The PDK used here is ASAP7 with modified .lib files: the timing, capacitance and power values were changed, while the .lef, .gds and wire RC files are unchanged. All results below are for the modified .lib, and differ from what the original PDK gives.

===== src/rtl/fetch_unit.sv =====
// Instruction fetch unit: PC sequencer feeding a 2-entry {pc, ins} queue toward the decoder.
// Optional FETCH_MISALIGN_TRAP_EN traps misaligned redirects into a sticky FAULT state.
module fetch_unit #(
  parameter logic [31:0] RESET_PC   = 32'h0,
  parameter int unsigned IMEM_BYTES = 80
) (
  input  logic        clk,
  input  logic        rst_n,
  output logic [31:0] imem_addr,
  input  logic [31:0] imem_ins,
  output logic        out_valid,
  input  logic        out_ready,
  output logic [31:0] out_ins,
  output logic [31:0] out_pc,
  input  logic        redirect_valid,
  input  logic [31:0] redirect_pc,
  output logic        halted,
  output logic        fault
);

  typedef enum logic [1:0] {RUN, HALT, FAULT} state_t;

  localparam logic [32:0] LIMIT = 33'(IMEM_BYTES);

  state_t      state;
  logic [31:0] pc;
  logic [31:0] q0_pc, q0_ins, q1_pc, q1_ins;
  logic [1:0]  count;

  logic [31:0] redir_tgt;
  logic        misalign;
  logic        redir;
  logic        pop;
  logic        pc_ok;
  logic        tgt_ok;
  logic        do_fetch;
  logic        to_halt;

`ifdef FETCH_MISALIGN_TRAP_EN
  assign redir_tgt = redirect_pc;
  assign misalign  = redirect_pc[1:0] != 2'b00;
`else
  assign redir_tgt = redirect_pc & ~32'h3;
  assign misalign  = 1'b0;
`endif

  assign imem_addr = pc;
  assign out_valid = count != 2'd0;
  assign out_pc    = q0_pc;
  assign out_ins   = q0_ins;

  // A word at address a is fetchable only if a+4 fits; 33-bit compare avoids wrap.
  assign pc_ok    = ({1'b0, pc} + 33'd4) <= LIMIT;
  assign tgt_ok   = ({1'b0, redir_tgt} + 33'd4) <= LIMIT;
  assign redir    = redirect_valid && (state != FAULT);
  assign pop      = out_valid && out_ready;
  assign do_fetch = (state == RUN) && pc_ok && ((count != 2'd2) || pop);
  assign to_halt  = (state == RUN) && !pc_ok;

  always_ff @(posedge clk or negedge rst_n) begin
    if (!rst_n) begin
      state  <= RUN;
      pc     <= RESET_PC;
      count  <= '0;
      q0_pc  <= '0;
      q0_ins <= '0;
      q1_pc  <= '0;
      q1_ins <= '0;
      halted <= 1'b0;
      fault  <= 1'b0;
    end else if (redir) begin
      // Redirect wins over both fetch and pop: queue flushed, nothing pushed.
      count <= '0;
      if (misalign) begin
        state  <= FAULT;
        fault  <= 1'b1;
        halted <= 1'b0;
      end else begin
        pc <= redir_tgt;
        if (tgt_ok) begin
          state  <= RUN;
          halted <= 1'b0;
        end else begin
          state  <= HALT;
          halted <= 1'b1;
        end
      end
    end else begin
      if (to_halt) begin
        state  <= HALT;
        halted <= 1'b1;
      end
      if (do_fetch) pc <= pc + 32'd4;
      case ({do_fetch, pop})
        2'b10: begin
          if (count == 2'd0) begin
            q0_pc  <= pc;
            q0_ins <= imem_ins;
          end else begin
            q1_pc  <= pc;
            q1_ins <= imem_ins;
          end
          count <= count + 2'd1;
        end
        2'b01: begin
          q0_pc  <= q1_pc;
          q0_ins <= q1_ins;
          count  <= count - 2'd1;
        end
        2'b11: begin
          // Occupancy unchanged: the incoming word lands behind whatever remains.
          if (count == 2'd1) begin
            q0_pc  <= pc;
            q0_ins <= imem_ins;
          end else begin
            q0_pc  <= q1_pc;
            q0_ins <= q1_ins;
            q1_pc  <= pc;
            q1_ins <= imem_ins;
          end
        end
        default: ;
      endcase
    end
  end

endmodule


===== config.mk =====
export PLATFORM = asap7
export DESIGN_NAME = fetch_unit
export DESIGN_NICKNAME = d
export VERILOG_FILES = /design/src/rtl/fetch_unit.sv
export SDC_FILE = /design/constraint.sdc
export NUM_CORES = 1
export LEC_CHECK = 0
export BUFFER_PORTS_ARGS = -buffer_cell BUFx2_ASAP7_75t_R
export CAP_MARGIN = 20
export CORE_UTILIZATION = 58
export CORNER = TC
export CTS_CLUSTER_SIZE = 14
export DETAILED_ROUTE_END_ITERATION = 10
export PLACE_DENSITY = 0.82
export REMOVE_ABC_BUFFERS = 1
export SETUP_SLACK_MARGIN = 2.0
export SYNTH_ARGS = -nofsm -noshare
export SYNTH_HDL_FRONTEND = slang
export SYNTH_SLANG_ARGS = --single-unit
export TC_NLDM_LIB_FILES = /design/modified/asap7sc7p5t_AO_RVT_TT_nldm_211120.lib /design/modified/asap7sc7p5t_INVBUF_RVT_TT_nldm_220122.lib /design/modified/asap7sc7p5t_OA_RVT_TT_nldm_211120.lib /design/modified/asap7sc7p5t_SIMPLE_RVT_TT_nldm_211120.lib /design/modified/asap7sc7p5t_SEQ_RVT_TT_nldm_220123.lib

===== constraint.sdc =====
# times in ps, capacitances in fF
create_clock -name clk -period 858 [get_ports clk]
set_input_delay 42.9 -clock clk [delete_from_list [all_inputs] [get_ports clk]]
set_output_delay 42.9 -clock clk [all_outputs]
set_load 5 [all_outputs]

===== asap7_excerpts/config.mk =====
# From asap7/config.mk (excerpt)
# A value set with ?= is a default, which the design's own settings replace.
export DONT_USE_CELLS          = *x1p*_ASAP7* *xp*_ASAP7*
export DONT_USE_CELLS          += SDF* ICG*
export IO_PLACER_H             ?= M4
export IO_PLACER_V             ?= M5
export MIN_ROUTING_LAYER       ?= M2
export MIN_CLK_ROUTING_LAYER   ?= M4
export MAX_ROUTING_LAYER       ?= M7

===== asap7_excerpts/tech.lef =====
# From asap7/lef/asap7_tech_1x_201209.lef (excerpt)
LAYER M1
  TYPE ROUTING ;
  DIRECTION VERTICAL ;
  PITCH 0.036 ;
  WIDTH 0.018 ;
END M1
LAYER M2
  TYPE ROUTING ;
  DIRECTION HORIZONTAL ;
  WIDTH 0.018 ;
  PITCH 0.045 0.036 ;
END M2
LAYER M3
  TYPE ROUTING ;
  DIRECTION VERTICAL ;
  PITCH 0.036 ;
  WIDTH 0.018 ;
END M3
LAYER M4
  TYPE ROUTING ;
  DIRECTION HORIZONTAL ;
  PITCH 0.048 ;
  WIDTH 0.024 ;
END M4
LAYER M5
  TYPE ROUTING ;
  DIRECTION VERTICAL ;
  PITCH 0.048 ;
  WIDTH 0.024 ;
END M5
LAYER M6
  TYPE ROUTING ;
  DIRECTION HORIZONTAL ;
  PITCH 0.064 ;
  WIDTH 0.032 ;
END M6
LAYER M7
  TYPE ROUTING ;
  DIRECTION VERTICAL ;
  PITCH 0.064 ;
  WIDTH 0.032 ;
  TYPE ROUTING ;
  DIRECTION VERTICAL ;
END M7
# From asap7/lef/asap7sc7p5t_28_R_1x_220121a.lef (excerpt)
SITE asap7sc7p5t
  CLASS CORE ;
  SIZE 0.054 BY 0.270 ;
END asap7sc7p5t

===== asap7_excerpts/setRC.tcl =====
# From asap7/setRC.tcl (excerpt)
# kohm/um and fF/um, for estimates until the routed wires are extracted.
set_layer_rc -layer M2 -resistance 4.62311E-02 -capacitance 1.84542E-01
set_layer_rc -layer M3 -resistance 3.63251E-02 -capacitance 1.53955E-01
set_layer_rc -layer M4 -resistance 2.03083E-02 -capacitance 1.89434E-01
set_layer_rc -layer M5 -resistance 1.93005E-02 -capacitance 1.71593E-01
set_layer_rc -layer M6 -resistance 1.18619E-02 -capacitance 1.76146E-01
set_layer_rc -layer M7 -resistance 1.25311E-02 -capacitance 1.47030E-01
set_wire_rc -signal -resistance 3.23151E-02 -capacitance 1.73323E-01
set_wire_rc -clock -resistance 5.13971E-02 -capacitance 1.44549E-01

===== asap7_excerpts/modified/cells.lib =====
/* Modified .lib (not the original ASAP7 values) */
/* An excerpt, not the whole library; the values are the modified ones that the flow read. Cells:
   for some kinds of gate, the type with the most total area after synthesis (run 1). Some cells of
   the worst setup path after synthesis (run 1) are included. Some of that path's arcs have their
   delay table, with only the index points near the path's slews and loads. Of an arc's conditions,
   only those that set its delay on the path are kept. Further tables are examples, with their first
   few index points only. All files have the units and conditions of the first. Everything else is
   left out. */
/* /design/modified/asap7sc7p5t_AO_RVT_TT_nldm_211120.lib (modified) */
library (asap7sc7p5t_AO_RVT_TT_nldm_211120) {
  delay_model : table_lookup;
  capacitive_load_unit (1,ff);
  leakage_power_unit : "1pW";
  time_unit : "1ps";
  voltage_unit : "1V";
  nom_voltage : 0.7;
  lu_table_template (delay_template_7x7_x1) {
    variable_1 : input_net_transition;
    variable_2 : total_output_net_capacitance;
  }
  power_lut_template (power_template_7x7_x1) {
    variable_1 : input_transition_time;
    variable_2 : total_output_net_capacitance;
  }
  cell (AO21x1_ASAP7_75t_R) {
    area : 0.08748;
    leakage_power () {
      value : 160.16;
    }
    pin (Y) {
      direction : output;
      function : "(A1 * A2) + (B)";
      max_capacitance : 46.08;
      internal_power () {
        related_pin : "B";
        when : "(!A1 * !A2)";
        rise_power (power_template_7x7_x1) {
          index_1 ("5, 10");
          index_2 ("0.72, 1.44, 2.88");
          values ( \
            "0.129372, 0.134561, 0.13881", \
            "0.124047, 0.128943, 0.133348" \
          );
        }
      }
    }
    pin (A1) {
      direction : input;
      capacitance : 0.600507;
      rise_capacitance : 0.600507;
      fall_capacitance : 0.591277;
    }
    pin (A2) {
      direction : input;
      capacitance : 0.615622;
      rise_capacitance : 0.615622;
      fall_capacitance : 0.615179;
    }
    pin (B) {
      direction : input;
      capacitance : 0.616396;
      rise_capacitance : 0.609671;
      fall_capacitance : 0.616396;
    }
  }
  cell (AO22x1_ASAP7_75t_R) {
    area : 0.13122;
    pin (Y) {
      direction : output;
      function : "(A1 * A2) + (B1 * B2)";
      max_capacitance : 46.08;
      timing () {
        related_pin : "A1";
        timing_sense : positive_unate;
        timing_type : combinational;
        when : "(A2 * !B1 * B2)";
        cell_fall (delay_template_7x7_x1) {
          index_1 ("20, 40, 80");
          index_2 ("0.72, 1.44, 2.88");
          values ( \
            "44.5234, 49.5477, 58.0351", \
            "52.0013, 57.0211, 65.607", \
            "63.4795, 68.7954, 77.5662" \
          );
        }
      }
    }
    pin (A1) {
      direction : input;
      capacitance : 0.403149;
      rise_capacitance : 0.403149;
      fall_capacitance : 0.402555;
    }
    pin (A2) {
      direction : input;
      capacitance : 0.441262;
      rise_capacitance : 0.4366;
      fall_capacitance : 0.441262;
    }
    pin (B1) {
      direction : input;
      capacitance : 0.428687;
      rise_capacitance : 0.428687;
      fall_capacitance : 0.422916;
    }
    pin (B2) {
      direction : input;
      capacitance : 0.457317;
      rise_capacitance : 0.457317;
      fall_capacitance : 0.457098;
    }
  }
}
/* /design/modified/asap7sc7p5t_INVBUF_RVT_TT_nldm_220122.lib (modified) */
library (asap7sc7p5t_INVBUF_RVT_TT_nldm_211120) {
  lu_table_template (delay_template_7x7_x1) {
    variable_1 : input_net_transition;
    variable_2 : total_output_net_capacitance;
  }
  cell (BUFx2_ASAP7_75t_R) {
    area : 0.0729;
    leakage_power () {
      value : 204.639;
    }
    pin (Y) {
      direction : output;
      function : "A";
      max_capacitance : 92.16;
    }
    pin (A) {
      direction : input;
      capacitance : 0.59305;
      rise_capacitance : 0.59305;
      fall_capacitance : 0.592995;
    }
  }
  cell (BUFx3_ASAP7_75t_R) {
    area : 0.08748;
    pin (Y) {
      direction : output;
      function : "A";
      max_capacitance : 92.16;
      timing () {
        related_pin : "A";
        timing_sense : positive_unate;
        timing_type : combinational;
        cell_fall (delay_template_7x7_x1) {
          index_1 ("10, 20, 40");
          index_2 ("2.88, 5.76, 11.52");
          values ( \
            "20.7721, 24.5668, 31.3062", \
            "24.4788, 28.2525, 34.8209", \
            "30.8632, 34.7621, 41.5265" \
          );
        }
      }
    }
    pin (A) {
      direction : input;
      capacitance : 0.698845;
      rise_capacitance : 0.698845;
      fall_capacitance : 0.698818;
    }
  }
  cell (INVx1_ASAP7_75t_R) {
    area : 0.04374;
    leakage_power () {
      value : 64.9717;
    }
    pin (Y) {
      direction : output;
      function : "!A";
      max_capacitance : 46.08;
      timing () {
        related_pin : "A";
        timing_sense : negative_unate;
        timing_type : combinational;
        cell_rise (delay_template_7x7_x1) {
          index_1 ("5, 10");
          index_2 ("0.72, 1.44");
          values ( \
            "12.2947, 17.5174", \
            "15.4849, 20.6763" \
          );
        }
      }
    }
    pin (A) {
      direction : input;
      capacitance : 0.477345;
      rise_capacitance : 0.477345;
      fall_capacitance : 0.477128;
    }
  }
}
/* /design/modified/asap7sc7p5t_OA_RVT_TT_nldm_211120.lib (modified) */
library (asap7sc7p5t_OA_RVT_TT_nldm_211120) {
  lu_table_template (delay_template_7x7_x1) {
    variable_1 : input_net_transition;
    variable_2 : total_output_net_capacitance;
  }
  power_lut_template (power_template_7x7_x1) {
    variable_1 : input_transition_time;
    variable_2 : total_output_net_capacitance;
  }
  cell (OA31x2_ASAP7_75t_R) {
    area : 0.2187;
    leakage_power () {
      value : 225.524;
    }
    pin (Y) {
      direction : output;
      function : "(A1 * B1) + (A2 * B1) + (A3 * B1)";
      max_capacitance : 92.16;
      internal_power () {
        related_pin : "B1";
        when : "(!A1 * !A2 * A3)";
        rise_power (power_template_7x7_x1) {
          index_1 ("5, 10");
          index_2 ("1.44, 2.88, 5.76");
          values ( \
            "0.245854, 0.255033, 0.266628", \
            "0.242409, 0.251832, 0.263345" \
          );
        }
      }
    }
    pin (A1) {
      direction : input;
      capacitance : 0.943479;
      rise_capacitance : 0.926152;
      fall_capacitance : 0.943479;
    }
    pin (A2) {
      direction : input;
      capacitance : 0.948359;
      rise_capacitance : 0.932768;
      fall_capacitance : 0.948359;
    }
    pin (A3) {
      direction : input;
      capacitance : 1.13809;
      rise_capacitance : 1.13809;
      fall_capacitance : 1.13652;
    }
    pin (B1) {
      direction : input;
      capacitance : 0.536926;
      rise_capacitance : 0.536926;
      fall_capacitance : 0.528632;
    }
  }
  cell (OAI21x1_ASAP7_75t_R) {
    area : 0.11664;
    pin (Y) {
      direction : output;
      function : "(!A1 * !A2) + (!B)";
      max_capacitance : 46.08;
      timing () {
        related_pin : "A1";
        timing_sense : negative_unate;
        timing_type : combinational;
        cell_rise (delay_template_7x7_x1) {
          index_1 ("10, 20, 40");
          index_2 ("1.44, 2.88");
          values ( \
            "17.5251, 24.298", \
            "21.4474, 28.2438", \
            "27.9525, 36.0475" \
          );
        }
      }
    }
    pin (A1) {
      direction : input;
      capacitance : 1.19027;
      rise_capacitance : 1.19027;
      fall_capacitance : 1.17384;
    }
    pin (A2) {
      direction : input;
      capacitance : 1.01917;
      rise_capacitance : 1.01917;
      fall_capacitance : 1.01909;
    }
    pin (B) {
      direction : input;
      capacitance : 1.33824;
      rise_capacitance : 1.33595;
      fall_capacitance : 1.33824;
    }
  }
}
/* /design/modified/asap7sc7p5t_SIMPLE_RVT_TT_nldm_211120.lib (modified) */
library (asap7sc7p5t_SIMPLE_RVT_TT_nldm_211120) {
  lu_table_template (delay_template_7x7_x1) {
    variable_1 : input_net_transition;
    variable_2 : total_output_net_capacitance;
  }
  cell (AND3x1_ASAP7_75t_R) {
    area : 0.08748;
    leakage_power () {
      value : 97.7372;
    }
    pin (Y) {
      direction : output;
      function : "(A * B * C)";
      max_capacitance : 46.08;
      timing () {
        related_pin : "A";
        timing_sense : positive_unate;
        timing_type : combinational;
        cell_rise (delay_template_7x7_x1) {
          index_1 ("5, 10, 20");
          index_2 ("0.72, 1.44");
          values ( \
            "25.6267, 30.0522", \
            "27.1428, 31.6236", \
            "30.4962, 34.8481" \
          );
        }
      }
    }
    pin (A) {
      direction : input;
      capacitance : 0.55437;
      rise_capacitance : 0.553756;
      fall_capacitance : 0.55437;
    }
    pin (B) {
      direction : input;
      capacitance : 0.519834;
      rise_capacitance : 0.519834;
      fall_capacitance : 0.508635;
    }
    pin (C) {
      direction : input;
      capacitance : 0.519153;
      rise_capacitance : 0.519153;
      fall_capacitance : 0.50692;
    }
  }
  cell (NAND2x1_ASAP7_75t_R) {
    area : 0.08748;
    leakage_power () {
      value : 86.6737;
    }
    pin (Y) {
      direction : output;
      function : "(!A) + (!B)";
      max_capacitance : 46.08;
      timing () {
        related_pin : "A";
        timing_sense : negative_unate;
        timing_type : combinational;
        cell_rise (delay_template_7x7_x1) {
          index_1 ("5, 10");
          index_2 ("0.72, 1.44");
          values ( \
            "17.5373, 22.5468", \
            "20.4363, 25.6103" \
          );
        }
      }
    }
    pin (A) {
      direction : input;
      capacitance : 0.871361;
      rise_capacitance : 0.871361;
      fall_capacitance : 0.839494;
    }
    pin (B) {
      direction : input;
      capacitance : 0.871491;
      rise_capacitance : 0.870182;
      fall_capacitance : 0.871491;
    }
  }
  cell (NOR2x1_ASAP7_75t_R) {
    area : 0.08748;
    leakage_power () {
      value : 69.7534;
    }
    pin (Y) {
      direction : output;
      function : "(!A * !B)";
      max_capacitance : 46.08;
      timing () {
        related_pin : "A";
        timing_sense : negative_unate;
        timing_type : combinational;
        cell_rise (delay_template_7x7_x1) {
          index_1 ("5, 10");
          index_2 ("0.72, 1.44, 2.88");
          values ( \
            "16.0483, 20.8997, 30.457", \
            "18.6483, 23.538, 33.145" \
          );
        }
      }
    }
    pin (A) {
      direction : input;
      capacitance : 1.05143;
      rise_capacitance : 1.01193;
      fall_capacitance : 1.05143;
    }
    pin (B) {
      direction : input;
      capacitance : 1.06804;
      rise_capacitance : 1.06804;
      fall_capacitance : 1.06545;
    }
  }
  cell (OR3x1_ASAP7_75t_R) {
    area : 0.08748;
    leakage_power () {
      value : 95.8229;
    }
    pin (Y) {
      direction : output;
      function : "(A) + (B) + (C)";
      max_capacitance : 46.08;
    }
    pin (A) {
      direction : input;
      capacitance : 0.609254;
      rise_capacitance : 0.609254;
      fall_capacitance : 0.607094;
    }
    pin (B) {
      direction : input;
      capacitance : 0.569654;
      rise_capacitance : 0.557995;
      fall_capacitance : 0.569654;
    }
    pin (C) {
      direction : input;
      capacitance : 0.569948;
      rise_capacitance : 0.557202;
      fall_capacitance : 0.569948;
    }
  }
  cell (OR5x1_ASAP7_75t_R) {
    area : 0.11664;
    pin (Y) {
      direction : output;
      function : "(A) + (B) + (C) + (D) + (E)";
      max_capacitance : 46.08;
      timing () {
        related_pin : "E";
        timing_sense : positive_unate;
        timing_type : combinational;
        cell_fall (delay_template_7x7_x1) {
          index_1 ("5, 10, 20");
          index_2 ("2.88, 5.76");
          values ( \
            "61.8082, 74.6228", \
            "63.0039, 75.8139", \
            "65.0385, 77.8465" \
          );
        }
      }
    }
    pin (A) {
      direction : input;
      capacitance : 0.532161;
      rise_capacitance : 0.532161;
      fall_capacitance : 0.530756;
    }
    pin (B) {
      direction : input;
      capacitance : 0.483757;
      rise_capacitance : 0.471901;
      fall_capacitance : 0.483757;
    }
    pin (C) {
      direction : input;
      capacitance : 0.482046;
      rise_capacitance : 0.46985;
      fall_capacitance : 0.482046;
    }
    pin (D) {
      direction : input;
      capacitance : 0.482695;
      rise_capacitance : 0.470752;
      fall_capacitance : 0.482695;
    }
    pin (E) {
      direction : input;
      capacitance : 0.521122;
      rise_capacitance : 0.508314;
      fall_capacitance : 0.521122;
    }
  }
  cell (TIEHIx1_ASAP7_75t_R) {
    area : 0.04374;
    leakage_power () {
      value : 0.94698;
    }
    pin (H) {
      direction : output;
      function : "1";
    }
  }
  cell (XNOR2x2_ASAP7_75t_R) {
    area : 0.16038;
    leakage_power () {
      value : 269.652;
    }
    pin (Y) {
      direction : output;
      function : "(A * B) + (!A * !B)";
      max_capacitance : 92.16;
      timing () {
        related_pin : "A";
        timing_sense : positive_unate;
        timing_type : combinational;
        when : "B";
        cell_rise (delay_template_7x7_x1) {
          index_1 ("5, 10");
          index_2 ("1.44, 2.88, 5.76");
          values ( \
            "24.5785, 28.7265, 35.8499", \
            "25.8744, 30.0219, 37.1467" \
          );
        }
      }
    }
    pin (A) {
      direction : input;
      capacitance : 1.00183;
      rise_capacitance : 0.997445;
      fall_capacitance : 1.00183;
    }
    pin (B) {
      direction : input;
      capacitance : 0.968558;
      rise_capacitance : 0.968558;
      fall_capacitance : 0.860843;
    }
  }
}
/* /design/modified/asap7sc7p5t_SEQ_RVT_TT_nldm_220123.lib (modified) */
library (asap7sc7p5t_SEQ_RVT_TT_nldm_220123) {
  lu_table_template (delay_template_7x7) {
    variable_1 : input_net_transition;
    variable_2 : total_output_net_capacitance;
  }
  power_lut_template (passive_power_template_7x1) {
    variable_1 : input_transition_time;
  }
  cell (DFFASRHQNx1_ASAP7_75t_R) {
    area : 0.37908;
    leakage_power () {
      value : 406.863;
    }
    pin (QN) {
      direction : output;
      function : "IQN";
      max_capacitance : 46.08;
      timing () {
        related_pin : "CLK";
        timing_sense : non_unate;
        timing_type : rising_edge;
        cell_fall (delay_template_7x7) {
          index_1 ("5, 10");
          index_2 ("2.88, 5.76");
          values ( \
            "104.185, 125", \
            "106.865, 127.68" \
          );
        }
      }
    }
    pin (CLK) {
      direction : input;
      capacitance : 0.486044;
      rise_capacitance : 0.486044;
      fall_capacitance : 0.484151;
      internal_power () {
        when : "(!D * !RESETN * !SETN * !QN)";
        rise_power (passive_power_template_7x1) {
          index_1 ("5, 10");
          values ( \
            "0.245653, 0.242979" \
          );
        }
      }
    }
    pin (D) {
      direction : input;
      capacitance : 0.589763;
      rise_capacitance : 0.589763;
      fall_capacitance : 0.586693;
    }
    pin (RESETN) {
      direction : input;
      capacitance : 0.776779;
      rise_capacitance : 0.776779;
      fall_capacitance : 0.77419;
    }
    pin (SETN) {
      direction : input;
      capacitance : 1.13342;
      rise_capacitance : 1.1311;
      fall_capacitance : 1.13342;
    }
    ff (IQN,IQNN) {
      clear : "!SETN";
      clocked_on : "CLK";
      next_state : "!D";
      preset : "!RESETN";
    }
  }
}

The following results are with the modified .lib, not the original.
## Word-level counts from Yosys, hierarchy flattened

Index checks and enable logic that the tools add are counted.

- Register bits after elaboration: 165
- Word-level logic and storage cells: 64
- Output and inout bits: 99

- Mux-type cells: 22
- Equal/unequal tests: 9
- Reductions and logical operators: 17
- $add $sub $neg: 5
- Order comparisons: 2
- Bitwise gates (word level): 1

Operators by type and width:

| operator | count |
|---|---|
| 32-bit 2-to-1 mux | 10 |
| 32-bit one-hot mux with 3 select lines | 2 |
| 32-bit one-hot mux with 2 select lines | 2 |
| 32-bit by 3-bit adder with 33-bit output (second input constant) | 2 |
| 33-bit by 7-bit less-or-equal comparator with 1-bit output (second input constant) | 2 |
| 32-bit by 3-bit adder with 32-bit output (second input constant) | 1 |
| 2-bit inequality test (second input constant) | 5 |
| 2-bit nonzero test | 4 |
| 2-bit 2-to-1 mux | 3 |
| 3-bit nonzero test | 2 |
| 1-bit logical AND | 5 |
| 2-bit by 1-bit equality test with 1-bit output (second input constant) | 2 |
| 2-bit equality test (second input constant) | 2 |
| 2-bit logical NOT | 2 |
| 1-bit 2-to-1 mux | 4 |
| 2-bit one-hot mux with 2 select lines | 1 |
| 4-bit AND reduction | 1 |
| 3-bit AND reduction | 1 |
| 2-bit by 1-bit adder with 2-bit output (second input constant) | 1 |
| 2-bit by 1-bit subtractor with 2-bit output (second input constant) | 1 |
| 1-bit logical NOT | 1 |
| 1-bit logical OR | 1 |
| 1-bit inverter | 1 |

## Depth between registers and ports, before layout

Gate-level depths: netlist (run 1).

- Depth after elaboration: 7
- Gate-level depth with buffers: 14
- Gate-level depth less buffers: 8

## Least setup slack after synthesis (run 1)

OpenSTA, ideal clock, no wires.

- Kind: reg-to-reg
- Start: register pc[4] (netlist: imem_addr[4])
- End: register q0_pc[20] (netlist: out_pc[20])
- Path buffers: 5
- Data arrival time: 592.7 ps
- Required time: 820.7 ps
- Setup slack: 228.0 ps
- Cell stages (with the launch flop): 14
- Library setup time: 37.3 ps
- Cells stage by stage: DFFASRHQNx1 > OR5x1 > BUFx3 > OR4x1 > BUFx6f > OR3x1 > AO22x1 > OR5x1 > OR3x1 > BUFx6f > OAI21x1 > BUFx6f > BUFx12f > AO31x2

- Word-level cells in the longest chain between the ends: 7
- Elaborated cells on any way between the ends: 11
- Classes of those cells: add/sub: 1; order compare: 1; eq/ne: 4; mux: 1; reduce/logical: 4

RTL lines:

| item | line | RTL |
|---|---|---|
| start: declaration | 26 | `logic [31:0] pc;` |
| start signal: assignment | 79 | `pc <= redir_tgt;` |
| start signal: assignment | 93 | `if (do_fetch) pc <= pc + 32'd4;` |
| 32-bit by 3-bit adder with 33-bit output (*) | 53 | `assign pc_ok = ({1'b0, pc} + 33'd4) <= LIMIT;` |
| 33-bit by 7-bit less-or-equal comparator with 1-bit output (*) | 53 |  |
| 1-bit logical AND (*) (2 in a row) | 57 | `assign do_fetch = (state == RUN) && pc_ok && ((count != 2'd2) \|\| pop);` |
| 2-bit equality test / 2-bit by 1-bit equality test with 1-bit output (equally long branches) | 94 | `case ({do_fetch, pop})` |
| 2-bit inequality test (no source line) / 3-bit nonzero test (equally long branches) | - |  |
| 3-bit AND reduction (no source line) | - |  |
| end signal: assignment | 97 | `q0_pc <= pc;` |
| end signal: assignment | 106 | `q0_pc <= q1_pc;` |
| end signal: assignment | 113 | `q0_pc <= pc;` |
| end: declaration | 27 | `logic [31:0] q0_pc, q0_ins, q1_pc, q1_ins;` |

Mark *: on every way between the ends. The rest lies on a longest branch, timed or not.
A chain may end at the register's enable or synchronous reset.

## Worst setup path in the final report (run 1)

- Start: register pc[3] (netlist: imem_addr[3])
- End: register q0_ins[22] (netlist: out_ins[22])

- Word-level cells in the longest chain between the ends: 7
- Elaborated cells on any way between the ends: 11
- Classes of those cells: add/sub: 1; order compare: 1; eq/ne: 4; mux: 1; reduce/logical: 4

RTL lines:

| item | line | RTL |
|---|---|---|
| 32-bit by 3-bit adder with 33-bit output (*) | 53 |  |
| 33-bit by 7-bit less-or-equal comparator with 1-bit output (*) | 53 |  |
| 1-bit logical AND (*) (2 in a row) | 57 |  |
| 2-bit equality test / 2-bit by 1-bit equality test with 1-bit output (equally long branches) | 94 |  |
| 2-bit inequality test (no source line) / 3-bit nonzero test (equally long branches) | - |  |
| 3-bit AND reduction (no source line) | - |  |
| end signal: assignment | 98 | `q0_ins <= imem_ins;` |
| end signal: assignment | 107 | `q0_ins <= q1_ins;` |
| end signal: assignment | 114 | `q0_ins <= imem_ins;` |
| end: declaration | 27 |  |

Marked as above.

## The excerpt's cells in the synthesized netlist (run 1)

Cells by type:

| cell type | count | area of all instances (µm²) |
|---|---|---|
| DFFASRHQNx1 | 158 | 59.895 |
| AO21x1 | 93 | 8.136 |
| OA31x2 | 34 | 7.436 |
| INVx1 | 163 | 7.130 |
| AND3x1 | 65 | 5.686 |
| BUFx2 | 73 | 5.322 |
| OR3x1 | 45 | 3.937 |
| NOR2x1 | 33 | 2.887 |
| XNOR2x2 | 13 | 2.085 |
| OAI21x1 | 11 | 1.283 |
| OR5x1 | 11 | 1.283 |
| BUFx3 | 13 | 1.137 |
| AO22x1 | 6 | 0.787 |
| NAND2x1 | 7 | 0.612 |
| TIEHIx1 | 1 | 0.044 |
| types not in the excerpt (21) | 265 | 33.884 |
| all cells | 991 | 141.543 |

## Slew, load and delay along the worst setup path after synthesis (run 1)

OpenSTA, ideal clock, no wires.

- Kind: reg-to-reg
- Launch clock arrival: 0.0 ps

Arc by arc:

| cell type | arc | edge in and out | input transition (ps) | fanout | output load (fF) | arc delay (ps) |
|---|---|---|---|---|---|---|
| DFFASRHQNx1 | CLK -> QN | rise -> fall | 0.0 | 7 | 4.62 | 114.1 |
| OR5x1 | C -> Y | fall -> fall | 76.2 | 1 | 0.70 | 60.1 |
| BUFx3 | A -> Y | fall -> fall | 18.3 | 7 | 6.28 | 28.2 |
| OR4x1 | A -> Y | fall -> fall | 18.9 | 1 | 1.34 | 41.1 |
| BUFx6f | A -> Y | fall -> fall | 20.1 | 10 | 8.73 | 25.7 |
| OR3x1 | B -> Y | fall -> fall | 14.9 | 3 | 1.83 | 37.7 |
| AO22x1 | A1 -> Y | fall -> fall | 21.1 | 1 | 0.52 | 43.6 |
| OR5x1 | E -> Y | fall -> fall | 15.5 | 3 | 3.88 | 68.6 |
| OR3x1 | A -> Y | fall -> fall | 41.0 | 1 | 1.34 | 41.5 |
| BUFx6f | A -> Y | fall -> fall | 18.1 | 10 | 6.68 | 23.6 |
| OAI21x1 | A1 -> Y | fall -> rise | 12.5 | 2 | 2.03 | 21.3 |
| BUFx6f | A -> Y | rise -> rise | 31.4 | 10 | 13.25 | 30.8 |
| BUFx12f | A -> Y | rise -> rise | 24.3 | 10 | 11.83 | 24.2 |
| AO31x2 | A1 -> Y | rise -> rise | 14.7 | 1 | 0.59 | 32.2 |

- Data arrival time: 592.7 ps
- Required time: 820.7 ps
- Setup slack: 228.0 ps

The following results are with the modified .lib, not the original.
==> flow_metrics.tcl, run 1 <==
set metrics [dict create \
    place_ws_ps 45.1 \
    vias 11032 \
    crit_type "flop to flop" \
    finalCriticalPeriod_ps 819 \
    wl_m2_um 1050 \
    dp_hpwl_um 2110 \
    max_stage_delay_ps 145 \
    grt_pass1_wl_um 5170 \
    max-slew-margin-rel_pct 20.5 \
    reg2reg_depth 8 \
    crit_top_cell "OR4x1" \
    drtAntennaViolNets 0 \
    hold_path.class "primary input to asynchronous set/reset pin" \
    cp_num_buf_inv 0 \
    postLayoutCellArea_um2 171 \
    avgSynthCellArea_um2 0.143 \
    n_antenna_cell 0 \
    fmax_ghz 1.22 \
    ctsLongestPathBuffers 2 \
    ios 167 \
    htreeDepth 4 \
    cp_top_family "simple AND/OR/NAND/NOR gates" \
    synth_cell_type_count 36 \
    path_cells "OR5x1, OR4x1, NOR2x1, XNOR2x2, OR4x1, OR3x1, OA21x2, OA31x2" \
    coreArea_um2 239 \
    r2r_slack_ps 39 \
    drt_iter0_drc 398 \
    cap_violations 0 \
    worstPathRequired_ps 917 \
    clk_latency_ps 90 \
    status "finished clean" \
    async_flop_share_pct 100 \
    arrival_ps 878 \
    netlist_instances 991 \
    leakagePower_nw 152 \
    gr-usage-all-layers_pct 13.1 \
    stdcell_count 1472 \
    drc 0 \
    cts_buffers 17 \
    start_util_pct 59.1 \
    place_area_um2 158 \
    reg2reg_to "out_ins[22]" \
    finClkSkew_ps 6.43 \
    ys.flop_type "DFFASRHQNx1" \
    worst_slew_pin_slew_ps 254 \
    min_period_over_period_pct 95.4 \
    grt_pass1_vias 9943 \
    wl_m3_um 1700 \
    placed_cells_incl_taps 1347 \
    power_density_mw_per_mm2 3710 \
    ir_worst_vdd_v 0.00189 \
    hold_buffers 89 \
    synth_top_cells_by_count "INVx1 (163), DFFASRHQNx1 (158), AO21x1 (93)" \
    drt_wl_total_um 3330 \
    io_buffers 161 \
    endpoint_kind "flop" \
    yosysMostFrequentCell "INVx1" \
    first_pass_iters 6 \
    cts_tree "done" \
    hold_viol_final 0 \
    r2r_start "imem_addr[3]" \
    routed.top_layer "M6" \
    viasPerCell 7.49 \
    synth_top_area_cell "DFFASRHQNx1" \
    rsz0062_at_grt "false" \
    rows 57 \
    hold_ws_ps 0.318 \
    ys_top_cells_by_area "DFFASRHQNx1 (42%), AO21x1 (5.7%), OA31x2 (5.3%)" \
    synth_seq_area_share_pct 42.3 \
    synth-seq-cells 158 \
    finalPower_mw 0.636 \
    die_x_um 17.6 \
    m4WireLength_um 474 \
    route.detailed.wl_per_inst_um 2.26 \
    finish.utilization_pct 71.6 \
    slew_viol_final 0 \
    path_max_fanout 34 \
    cts_sinks 158 \
    areaGrowthSynthToFinish_pct 21.1 \
    fin_tns_setup_ps 0 \
    start_kind "flop" \
    cts_setup_buffers 0 \
    overflow 0 \
    grt_max_degree 97 \
    gp_routability_congestion 0.598 \
    final-setup-viol-count 0 \
    worst_slack_ps 39.3 \
    syn_area_um2 142 \
    yosysTopAreaCellShare_pct 42.3 \
    dieArea_um2 311 \
    nNetsFinal 1413 \
    clock-root-buffer "BUFx4" \
    cpMaxStageDelayCell "OA21x2" \
    fp.dieH_um 17.6 \
    drive_gt1_share_pct 38.2 \
    clk_pin_slew_ps 19 \
    yosys_warnings 1 \
]
-- sequential cells by signal, indices dropped and copies added (netlist names) --
register / count
out_ins: 32
q1_pc: 30
out_pc: 31
q1_ins: 32
count: 2
halted: 1
imem_addr: 30
-- cell usage in the layout, fill, tap and decap left out, types with 34 or more instances in the layout --
cell type,synthesis,routed
BUFx2,73,252
INVx1,163,163
DFFASRHQNx1,158,158
TIEHIx1,1,158
AO21x1,93,93
AND3x1,65,65
OA21x2,46,46
OR3x1,45,45
AND2x2,38,38
OA211x2,35,35
AO221x1,35,35
OA31x2,34,34
-- kinds of logic after synthesis --
group	count (synthesis)	synth area share [%]
buf+inv	257	10.5
xor+xnor	15	1.70
simple gates	257	17.1
other cells	2	0.0618
compound gates	302	28.4
flops	158	42.3
-- metal layers --
metal | global-route usage (%) | vias up
M5 | 2.98 | 4
M1 | - | 3982
M2 | 30.2 | 6009
M7 | 0 | -
M3 | 27.5 | 930
M6 | 0 | 0
M4 | 3.20 | 107
-- cell type report --
cell class                      count  area, um2
Clock buffer                       24       5.03
Clock inverter                      8       1.88
Fill cell                        1156       68.0
Inverter                          163       7.16
Multi-Input combinational cell    574       66.7
Sequential cell                   158       59.9
Tap cell                          114       3.32
Tie cell                          161       7.04
Timing Repair Buffer              270       20.3
-- how the worst max path moves through the flow --
stage	startpoint	end	slack [ps]	cells after the start
after floorplan	imem_addr[2]	q1_ins[25]	-141	8
after global placement	imem_addr[2]	out_ins[28]	52	8
after detailed placement	imem_addr[2]	out_ins[19]	45	8
after CTS	imem_addr[2]	out_ins[30]	49	8
after global routing	imem_addr[3]	out_ins[7]	25	8
final	imem_addr[3]	out_ins[22]	39	8
-- tightest hold or removal path, delay by kind of cell --
family / cells / cell delay (ps)
buffers and inverters: 5 / 102
-- power breakdown --
part	internal, mW	total, mW	switching [mW]	leakage (nW)
Sequential	0.165	0.177	0.0123	35.2
Combinational	0.104	0.205	0.101	104
Clock	0.158	0.253	0.0954	12.6
Total	0.427	0.636	0.209	152
Note: power is estimated with default switching activity, not from simulation.
==> inputs of run 2 (changes only) <==
Settings changed: CORE_ASPECT_RATIO from default to 0.5.
The following results are with the modified .lib, not the original.
==> run 2 against run 1 <==
  * Setup slack better by 10 ps
  * Total power up 10%
  * Worst hold slack worse by 0.65 ps
  * Global-route usage down 0.12 points
  * The run now ends with hold timing unresolved
  * Combinational power about the same
  * Routed wire length up 0.69%
  * Non-clock buffer count down 26
  * Highest routed layer is now M5
  * Sequential share of layout area up 0.46 points
  * Cell area down 1.3%
  * Sequential cell count unchanged
  * Cell count down 4.1%
  * Die area up 1.2%
  * Critical path type unchanged
==> flow_metrics.tcl, run 2 (synthesis results as in run 1) <==
set metrics [dict create \
    overflow 0 \
    fmax_ghz 1.24 \
    ctsResizeCount 0 \
    r2r_slack_ps 49 \
    placed_cells_incl_taps 1317 \
    ir_worst_vdd_v 0.00327 \
    coreArea_um2 238 \
    cp_num_buf_inv 1 \
    fp.dieH_um 13.0 \
    fin_tns_setup_ps 0 \
    drt_iter0_drc 346 \
    crit_cells 9 \
    reg2reg_to "out_ins[21]" \
    dp_hpwl_um 2130 \
    cts_sinks 158 \
    grt_max_degree 97 \
    rows 40 \
    gr-usage-all-layers_pct 12.9 \
    max-slew-margin-rel_pct 20.1 \
    min_period_over_period_pct 94.3 \
    power_density_mw_per_mm2 4140 \
    path_cells "OR5x1, OR4x1, NOR2x1, XNOR2x2, OR4x1, NOR3x2, BUFx3, AO221x1, OA31x2" \
    hold_viol_final 1 \
    arrival_ps 862 \
    rsz0062_at_grt "false" \
    ios 167 \
    final_common_cell "BUFx2" \
    layout_common_cells "BUFx2 (223), INVx1 (162), DFFASRHQNx1 (158), TIEHIx1 (158), AO21x1 (93)" \
    start_util_pct 59.5 \
    status "complete, but fails checks" \
    grt_pass1_wl_um 5230 \
    leakagePower_nw 154 \
    drt_wl_total_um 3350 \
    crit_top_cell "OR4x1" \
    slew_viol_final 0 \
    grt_pass1_vias 10280 \
    stdcell_count 1412 \
    finalCriticalPeriod_ps 809 \
    violations "hold timing" \
    n_antenna_cell 0 \
    start_kind "flop" \
    route.detailed.wl_per_inst_um 2.37 \
    crit_type "flop to flop" \
    dieArea_um2 314 \
    path_max_fanout 76 \
    final-setup-viol-count 0 \
    drive_gt1_share_pct 37.1 \
    reg2reg_depth 9 \
    drc 0 \
    r2r_start "imem_addr[3]" \
    crit_path_end "out_ins[21]" \
    max_stage_delay_ps 132 \
    cap_violations 0 \
    fillerInstances 1152 \
    io_buffers 161 \
    place_area_um2 157 \
    hold_ws_ps -0.328 \
    first_pass_iters 4 \
    ctsLongestPathBuffers 2 \
    areaGrowthSynthToFinish_pct 19.5 \
    vias 11136 \
    endpoint_kind "flop" \
    postLayoutCellArea_um2 169 \
    nNetsFinal 1387 \
    cp-startpoint "imem_addr[3]" \
    cpMaxStageDelayCell "DFFASRHQNx1" \
    htreeDepth 4 \
    drtAntennaViolNets 0 \
    viasPerCell 7.89 \
    hold_path.class "primary input to asynchronous set/reset pin" \
    worst_slew_pin_slew_ps 256 \
    clock-root-buffer "BUFx8" \
    clk_latency_ps 84 \
    finish.utilization_pct 71.1 \
    gp_routability_congestion 0.555 \
    cp_top_family "simple AND/OR/NAND/NOR gates" \
    cts_buffers 17 \
    clk_pin_slew_ps 14 \
    worstPathRequired_ps 911 \
    finClkSkew_ps 7.82 \
    cts_tree "done" \
    die_x_um 24.1 \
]
==> run 2: cell types whose count changed in the layout (fill, tap and decap cells not counted), moves of 2 or more <==
cell / previous run / this run
BUFx10: 16 / 1
CKINVDCx5p33: 2 / 0
BUFx16f: 3 / 19
BUFx2: 252 / 223
BUFx3: 12 / 17
INVx3: 1 / 6
BUFx6f: 4 / 2
CKINVDCx6p67: 2 / 0
==> run 2: layer usage <==
metal	part of all wire [%]	track usage, %	up-vias	wire, um
M7	0	0	-	0
M6	0	0	0	0
M5	4.6	4.08	0	153
M4	14	2.91	179	466
M3	50	27.3	1091	1690
M2	31	29.0	5936	1050
M1	-	-	3930	-
==> run 2: layout make-up <==
| type | count | area [um2] | area share [%] |
|---|---|---|---|
| multi-input combinational | 574 | 66.7 | 39.5 |
| inverter | 163 | 7.16 | 4.23 |
| timing repair buffer | 244 | 18.4 | 10.9 |
| tap | 80 | 2.33 | 1.38 |
| clock inverter | 8 | 0.627 | 0.371 |
| tie | 161 | 7.04 | 4.16 |
| sequential | 158 | 59.9 | 35.4 |
| clock buffer | 24 | 6.97 | 4.12 |
==> run 2: worst register-to-register path, delay by kind of cell (launching register included) <==
| family | cells | stage delay [ps] |
|---|---|---|
| xor+xnor | 1 | 57 |
| compound gates | 2 | 155 |
| simple gates | 5 | 351 |
| flops | 1 | 132 |
| buf+inv | 1 | 86 |
==> run 2: how the worst min path moves through the flow <==
| stage | from | to | slack (ps) | cells past startpoint |
|---|---|---|---|---|
| floorplan | rst_n | count[0] | 10 | 0 |
| global placement | rst_n | q1_ins[16] | 57 | 1 |
| detailed placement | rst_n | out_ins[16] | 58 | 1 |
| CTS | rst_n | imem_addr[30] | 0.5 | 4 |
| global route | rst_n | q1_pc[31] | 0.2 | 4 |
| finish | rst_n | imem_addr[30] | -0.3 | 4 |
==> run 2: power by group <==
| part | switching [mW] | total, mW | internal [mW] |
|---|---|---|---|
| Sequential | 0.0117 | 0.178 | 0.166 |
| Combinational | 0.102 | 0.204 | 0.102 |
| Clock | 0.102 | 0.318 | 0.217 |
| Total | 0.215 | 0.700 | 0.485 |
==> run 2: through the flow <==
stage               hold slack (ps)  setup WS (ps)  total power [mW]
floorplan                      10.1           -141             0.323
global placement               57.3           78.0             0.376
detailed placement             57.8           69.4             0.377
CTS                           0.541           71.9             0.700
global route                  0.188           35.4             0.716
finish                       -0.328           49.3             0.700
==> run 2: timing repair <==
action,CTS,global route
endpoints found under the hold margin,165,1
hold buffers,62,1
setup buffers,0,0
